<file path="src/rtl/cory_sram_rd_port_pkg.sv">
// ---------------------------------------------------------------------------
// cory_sram_rd_port_pkg
// Shared constants and helpers for the SRAM read-port adapter:
//   - cory_width()  : clog2-based width helper, never narrower than 1 bit
//   - cory_depth()  : output FIFO depth derived from the SRAM read latency
//   - C_MIN / C_MAX : legal range of the read latency parameter C
// ---------------------------------------------------------------------------
package cory_sram_rd_port_pkg;

  localparam int C_MIN = 1;
  localparam int C_MAX = 4;

  // Bits needed to index n items; a 1-item space still needs a 1-bit signal.
  function automatic int cory_width(input int n);
    return (n <= 1) ? 1 : $clog2(n);
  endfunction

  // One entry per in-flight pipeline stage plus one for the beat being
  // presented, which is what full throughput needs under same-cycle credit
  // return.
  function automatic int cory_depth(input int c);
    return c + 1;
  endfunction

endpackage : cory_sram_rd_port_pkg

</file>
<file path="src/rtl/cory_sram_rd_fifo.sv">
// ---------------------------------------------------------------------------
// cory_sram_rd_fifo
// DEPTH x D synchronous FIFO with wrap-around pointers (DEPTH need not be a
// power of two) and an occupancy count. Push and pop may happen in the same
// cycle. The caller guarantees it never pushes when full or pops when empty.
//
// Ports:
//   clk       in   clock, rising edge
//   reset_n   in   asynchronous active-low reset (pointers and count only)
//   i_push    in   write i_wdata at the tail
//   i_wdata   in   D-bit write data
//   i_pop     in   drop the head entry
//   o_rdata   out  D-bit head entry (undefined while empty)
//   o_count   out  current occupancy, 0..DEPTH
// ---------------------------------------------------------------------------
module cory_sram_rd_fifo
  import cory_sram_rd_port_pkg::*;
#(
  parameter int DEPTH = 2,
  parameter int D     = 32,
  parameter int CW    = cory_width(DEPTH + 1)
) (
  input  logic          clk,
  input  logic          reset_n,
  input  logic          i_push,
  input  logic [D-1:0]  i_wdata,
  input  logic          i_pop,
  output logic [D-1:0]  o_rdata,
  output logic [CW-1:0] o_count
);

  localparam int PW = cory_width(DEPTH);

  logic [D-1:0]  r_mem [DEPTH];
  logic [PW-1:0] r_wr_ptr;
  logic [PW-1:0] r_rd_ptr;
  logic [CW-1:0] r_count;
  logic [CW-1:0] w_count_nxt;

  function automatic logic [PW-1:0] f_next_ptr(input logic [PW-1:0] p);
    return (p == PW'(DEPTH - 1)) ? '0 : p + 1'b1;
  endfunction

  // NOTE: every variable assigned in always_comb gets a default first, so no
  // path leaves it unassigned and no latch is inferred.
  always_comb begin
    w_count_nxt = r_count;
    case ({i_push, i_pop})
      2'b10:   w_count_nxt = r_count + 1'b1;
      2'b01:   w_count_nxt = r_count - 1'b1;
      default: w_count_nxt = r_count;
    endcase
  end

  // NOTE: sequential state is updated with non-blocking assignments so every
  // flop samples pre-edge values, independent of statement order.
  always_ff @(posedge clk or negedge reset_n) begin
    if (!reset_n) begin
      r_wr_ptr <= '0;
      r_rd_ptr <= '0;
      r_count  <= '0;
    end else begin
      if (i_push) r_wr_ptr <= f_next_ptr(r_wr_ptr);
      if (i_pop)  r_rd_ptr <= f_next_ptr(r_rd_ptr);
      r_count <= w_count_nxt;
    end
  end

  // NOTE: the storage array is deliberately not reset; the count and
  // pointers decide which entries are valid, so clearing data is wasted logic.
  always_ff @(posedge clk) begin
    if (i_push) r_mem[r_wr_ptr] <= i_wdata;
  end

  assign o_rdata = r_mem[r_rd_ptr];
  assign o_count = r_count;

endmodule : cory_sram_rd_fifo

</file>
<file path="src/rtl/cory_sram_rd_port.sv">
// ---------------------------------------------------------------------------
// cory_sram_rd_port
// Read-only SRAM access adapter. Active-low read commands from a requester are
// issued to a fixed-latency single-port SRAM read interface; returned data is
// queued in a small FIFO and presented as a valid/ready stream. A credit
// counter (in-flight reads + FIFO occupancy) keeps the FIFO from overflowing
// when the consumer stalls.
//
// Parameters: A address width, D data width, C SRAM read latency (1..4).
//
// Ports:
//   clk, reset_n      clock (rising edge), asynchronous active-low reset
//   i_s_cen           active-low read request
//   i_s_oen           active-low output-enable hint, merged onto o_z_oen
//   i_s_addr [A]      read address
//   o_s_r             request ready (read accepted when !i_s_cen & o_s_r)
//   o_z_cen           active-low SRAM read enable
//   o_z_oen           active-low SRAM output enable
//   o_z_addr [A]      SRAM address (pass-through of i_s_addr)
//   i_z_rdata [D]     SRAM read data, valid C cycles after issue
//   i_z_r             SRAM ready (read issued when !o_z_cen & i_z_r)
//   o_d_v / o_d_d [D] output stream valid / data (FIFO head)
//   i_d_r             output stream ready
//
// Optional: define CORY_SRAM_RO_CHECK_EN (simulation only) to enable a
// protocol checker reporting FIFO overflow/underflow, credit overrun and X
// data captured from the SRAM.
// ---------------------------------------------------------------------------
module cory_sram_rd_port
  import cory_sram_rd_port_pkg::*;
#(
  parameter int A = 8,
  parameter int D = 32,
  parameter int C = 1
) (
  input  logic         clk,
  input  logic         reset_n,
  input  logic         i_s_cen,
  input  logic         i_s_oen,
  input  logic [A-1:0] i_s_addr,
  output logic         o_s_r,
  output logic         o_z_cen,
  output logic         o_z_oen,
  output logic [A-1:0] o_z_addr,
  input  logic [D-1:0] i_z_rdata,
  input  logic         i_z_r,
  output logic         o_d_v,
  output logic [D-1:0] o_d_d,
  input  logic         i_d_r
);

  localparam int DEPTH = cory_depth(C);
  localparam int CW    = cory_width(DEPTH + 1);

  logic [C-1:0]  r_pipe;          // bit k set: a read issued k+1 cycles ago
  logic [C:0]    w_pipe_in;
  logic [CW-1:0] r_outstanding;   // in-flight reads + FIFO occupancy
  logic [CW-1:0] w_out_after_pop;
  logic [CW-1:0] w_count;
  logic          w_pop;
  logic          w_credit_ok;
  logic          w_issue;
  logic          w_stage_c;

  // A beat leaving this cycle frees its slot immediately, so the consumer's
  // ready reaches o_s_r / o_z_cen combinationally.
  assign w_pop           = o_d_v & i_d_r;
  assign w_out_after_pop = r_outstanding - CW'(w_pop);
  assign w_credit_ok     = w_out_after_pop < CW'(DEPTH);

  // o_z_cen must not depend on i_z_r: the SRAM may derive i_z_r from o_z_cen.
  assign o_z_cen  = i_s_cen | ~w_credit_ok;
  assign o_s_r    = i_z_r & w_credit_ok;
  assign w_issue  = ~o_z_cen & i_z_r;
  assign o_z_addr = i_s_addr;

  // The last pipeline stage marks the cycle the SRAM drives read data; it is
  // the only thing that captures i_z_rdata.
  assign w_stage_c = r_pipe[C-1];
  assign o_z_oen   = i_s_oen & ~w_stage_c;

  // Extra low bit makes the shift legal for C == 1 without a special case.
  assign w_pipe_in = {r_pipe, w_issue};

  always_ff @(posedge clk or negedge reset_n) begin
    if (!reset_n) begin
      r_pipe        <= '0;
      r_outstanding <= '0;
    end else begin
      r_pipe        <= w_pipe_in[C-1:0];
      r_outstanding <= w_out_after_pop + CW'(w_issue);
    end
  end

  cory_sram_rd_fifo #(
    .DEPTH (DEPTH),
    .D     (D),
    .CW    (CW)
  ) u_fifo (
    .clk     (clk),
    .reset_n (reset_n),
    .i_push  (w_stage_c),
    .i_wdata (i_z_rdata),
    .i_pop   (w_pop),
    .o_rdata (o_d_d),
    .o_count (w_count)
  );

  assign o_d_v = (w_count != '0);

`ifdef CORY_SRAM_RO_CHECK_EN
  always @(posedge clk) begin
    if (reset_n) begin
      if (C < C_MIN || C > C_MAX) begin
        $display("ERROR: %m read latency C=%0d out of range at %0t", C, $time);
        #100 $finish;
      end
      if (w_stage_c && !w_pop && w_count == CW'(DEPTH)) begin
        $display("ERROR: %m push to full FIFO at %0t", $time);
        #100 $finish;
      end
      if (w_pop && w_count == '0) begin
        $display("ERROR: %m pop from empty FIFO at %0t", $time);
        #100 $finish;
      end
      if (r_outstanding > CW'(DEPTH)) begin
        $display("ERROR: %m outstanding %0d exceeds depth %0d at %0t",
                 r_outstanding, DEPTH, $time);
        #100 $finish;
      end
      if (w_stage_c && $isunknown(i_z_rdata)) begin
        $display("ERROR: %m X on i_z_rdata captured at %0t", $time);
        #100 $finish;
      end
    end
  end
`endif

endmodule : cory_sram_rd_port

</file>
<file path="config.mk">
export PLATFORM = ihp-sg13g2
export DESIGN_NAME = cory_sram_rd_port
export DESIGN_NICKNAME = d
export VERILOG_FILES = /design/src/rtl/cory_sram_rd_port_pkg.sv /design/src/rtl/cory_sram_rd_fifo.sv /design/src/rtl/cory_sram_rd_port.sv
export SDC_FILE = /design/constraint.sdc
export NUM_CORES = 1
export LEC_CHECK = 0
export ABC_AREA = 1
export BUFFER_PORTS_ARGS = -buffer_cell sg13g2_buf_2
export CAP_MARGIN = 20
export CORE_MARGIN = 20
export CORE_UTILIZATION = 45
export DETAILED_ROUTE_END_ITERATION = 7
export GPL_TIMING_DRIVEN = 1
export PLACE_DENSITY = 0.74
export SLEW_MARGIN = 20
export SYNTH_ARGS = -nofsm -noshare
export SYNTH_HDL_FRONTEND = slang
export SYNTH_SLANG_ARGS = --single-unit
</file>
<file path="constraint.sdc">
create_clock -name clk -period 0.81 [get_ports clk]
set_input_delay 0.081 -clock clk [delete_from_list [all_inputs] [get_ports clk]]
set_output_delay 0.081 -clock clk [all_outputs]
set_load 0.01 [all_outputs]
</file>
==> flow_summary_export.csv <==
group,metric,value,unit
pwr,ir_worst_vdd,15.0,mV
synthesis,netlist_instances,324,
clock_network,root_buffer,"buf_4",
synthesis,synth_common_cells,"dfrbpq_1 (71), nand2_1 (71), o21ai_1 (65)",
clock_network,clk_latency,330,ps
route,drc,0,
die,ios,90,
place,port_buffers,73,
outcome,status,"finished with violations",
synthesis,synth_top_area_cell,"dfrbpq_1",
route,routedLengthmetal2,6680,µm
clock_network,cts_max_level,4,
setup_path,crit_type,"reg -> out",
cells_and_area,drive_gt1_share,24.5,%
die,core_area,12400,µm²
cells_and_area,area_growth,51.3,%
route,drt_iter0_drc,120,
global_route,overflow,0,
pwr,power.density,1750,nW/µm²
synthesis,yosys_register_bits,71,
synthesis,synth_top_flop_cell,"dfrbpq_1",
synthesis,synth_area,5800,µm²
global_route,antenna_found_initial,0,
clock_network,cts.sinks,71,
cells_and_area,antenna_cells,0,
synthesis,synthTopCellsByArea,"dfrbpq_1 (60%), o21ai_1 (10%), mux2_1 (10%), nand2_1 (8.9%), inv_1 (3.7%)",
route,first_pass_iters,4,
synthesis,synth_mux_area_share,10.0,%
timing,fmax,934,MHz
route,routedWlPerCell,20.2,µm
synthesis,yosysSeqAreaShare,60.0,%
place,place_congestion,0.521,
setup_path,cp_max_fo,6,
die,die_area,23600,µm²
pwr,power.total,0.0154,W
timing,period_share,132,%
synthesis,synth_compound_area_share,10.3,%
die,taps,0,
timing,grt_setup_unrepaired,"true",
route,num_vias,2652,
synthesis,synth_top_area_share,60.0,%
global_route,track_usage,6.60,%
global_route,grt_pass1_vias,2908,
route,viasPerCell,4.79,
clock_network,ctsLongestPathBuffers,2,
setup_path,crit_path_end_kind,"output port",
synthesis,synth-simple-area-share,11.2,%
timing,hold_viol_final,0,
setup_path,required,730,ps
job,timing.max_cap.violations,0,
timing,skew,4.04,ps
setup_path,cp.arrival,990,ps
clock_network,numCtsBuffers,17,
die,fp-row-count,29,
timing,setup_violations,40,
setup_path,critPathLaunchType,"flop",
timing,drv_fanout,1,
synthesis,syn_avg_cell_area,17.9,µm²
die,die_y,153,µm
die,initial_core_util,46.7,%
route,ant_nets,0,
synthesis,yosysWarningCount,1,
outcome,violations,"max-fanout violations, negative setup slack",
timing,worstMarginPinSlew,193,ps
die,die_w,153,µm
timing,post-route-worst-setup-slack,-261,ps
route,dr_wl_metal4,84,µm
clock_network,tritoncts,"done",
synthesis,ys_types,20,
min_path,min_path_type,"in -> reg",
route,routed_wl,11200,µm
route,wl_metal3,4410,µm
cells_and_area,postLayoutCoreUtil,70.6,%
synthesis,synth_comb_area_leader,"simple AND/OR/NAND/NOR gates",
synthesis,synth-xor-area-share,1.25,%
timing,drv_slew,0,
clock_network,clk_pin_slew,30,ps
timing,fin_crit,1070,ps
place,dp.final_hpwl,7770,µm
cells_and_area,fin_nets,587,
global_route,grt_first_pass_wirelength,17800,µm
pwr,power_leakage,306,nW
timing,max_slew_margin,92.3,%
global_route,grt_max_degree,17,
[layer usage]
layer / part of all wire [%] / GRT usage, % / vias to the layer above
Metal3: 39 / 9.82 / 24
Metal2: 60 / 17.4 / 1150
Metal4: 0.75 / 0.175 / 0
Metal1: - / - / 1478
Metal5: 0 / 0 / -
[sequential cells by signal (all words and copies together), names as in the netlist]
| name | cells |
|---|---|
| u_fifo.r_mem | 64 |
| r_outstanding | 2 |
| u_fifo.o_count | 2 |
| r_pipe | 1 |
| u_fifo.r_rd_ptr | 1 |
| u_fifo.r_wr_ptr | 1 |
[logic make-up after synthesis]
kind of cell              Yosys count
and+or+nand+nor                    84
DFF                                71
AOI/OAI and AO/OA                  66
buffers and inverters              65
muxes                              32
xor gates and xnor gates            5
other                               1
[path summary, 6_finish.rpt]
kind	startpoint	slack, ps	endpoint	cells past startpoint
max	u_fifo.r_rd_ptr	-260	o_d_d[31]	4
min in group asynchronous	reset_n	340	u_fifo.o_count[1]	2
min	i_d_r	100	r_outstanding[1]	5
min reg2reg	u_fifo.r_mem[0][19]	290	u_fifo.r_mem[0][19]	2
max in group asynchronous	reset_n	450	u_fifo.r_wr_ptr	2
max reg2reg	u_fifo.o_count[1]	-80	r_outstanding[1]	7
[placed cells by master, fill, tap and decap left out, drive strengths merged, types with 2 or more instances in the layout]
cell / synthesis / routed
buf: 26 / 149
nand2: 72 / 72
dfrbpq: 71 / 71
o21ai: 65 / 65
tiehi: 1 / 64
inv: 39 / 48
dlygate4sd3: 0 / 35
mux2: 32 / 32
xnor2: 3 / 3
nand2b: 3 / 3
nor2b: 2 / 2
nand3: 2 / 2
nand4: 2 / 2
xor2: 2 / 2
[cell type report]
class,instances,area [µm²]
clock buffers,23,435
clock inverters,9,49.0
fillers,565,3650
inverters,39,212
multi-input cells,187,1910
flip-flops and latches,71,3490
tie cells,64,464
repair buffers,161,2200
[repair_timing]
action                                 4_1_cts  5_1_grt
setup endpoints to repair                   69       71
hold buffers                                35        0
setup buffers                               12       11
endpoints found under the hold margin       74        0
pin swaps                                    8       10
cloned                                       0        0
gates resized for setup                     18       23
[metrics by stage]
step	instances	area (µm²)	hold WS (ps)	TNS, ps	worst slack (ps)
6_report	554	8770	97.3	-8170	-261
4_1_cts	544	8440	95.7	-8520	-273
2_1_floorplan	387	6260	175	-6.42	-6.42
3_5_place_dp	466	7170	162	-465	-47.8
5_1_grt	554	8770	103	-10930	-321
3_3_place_gp	466	7170	162	0	0.679
[critical path, cell delays in order, from the launching register on]
cell	delay, ps
dfrbpq_2	210
buf_8	100
buf_1	70
mux2_1	180
buf_2	100
[report_power, final]
part	internal (W)	switching (W)
logic	0.00293	0.00215
registers	0.00713	0.000561
clock network	0.00160	0.000983
Power figures use the tool's default switching activity.
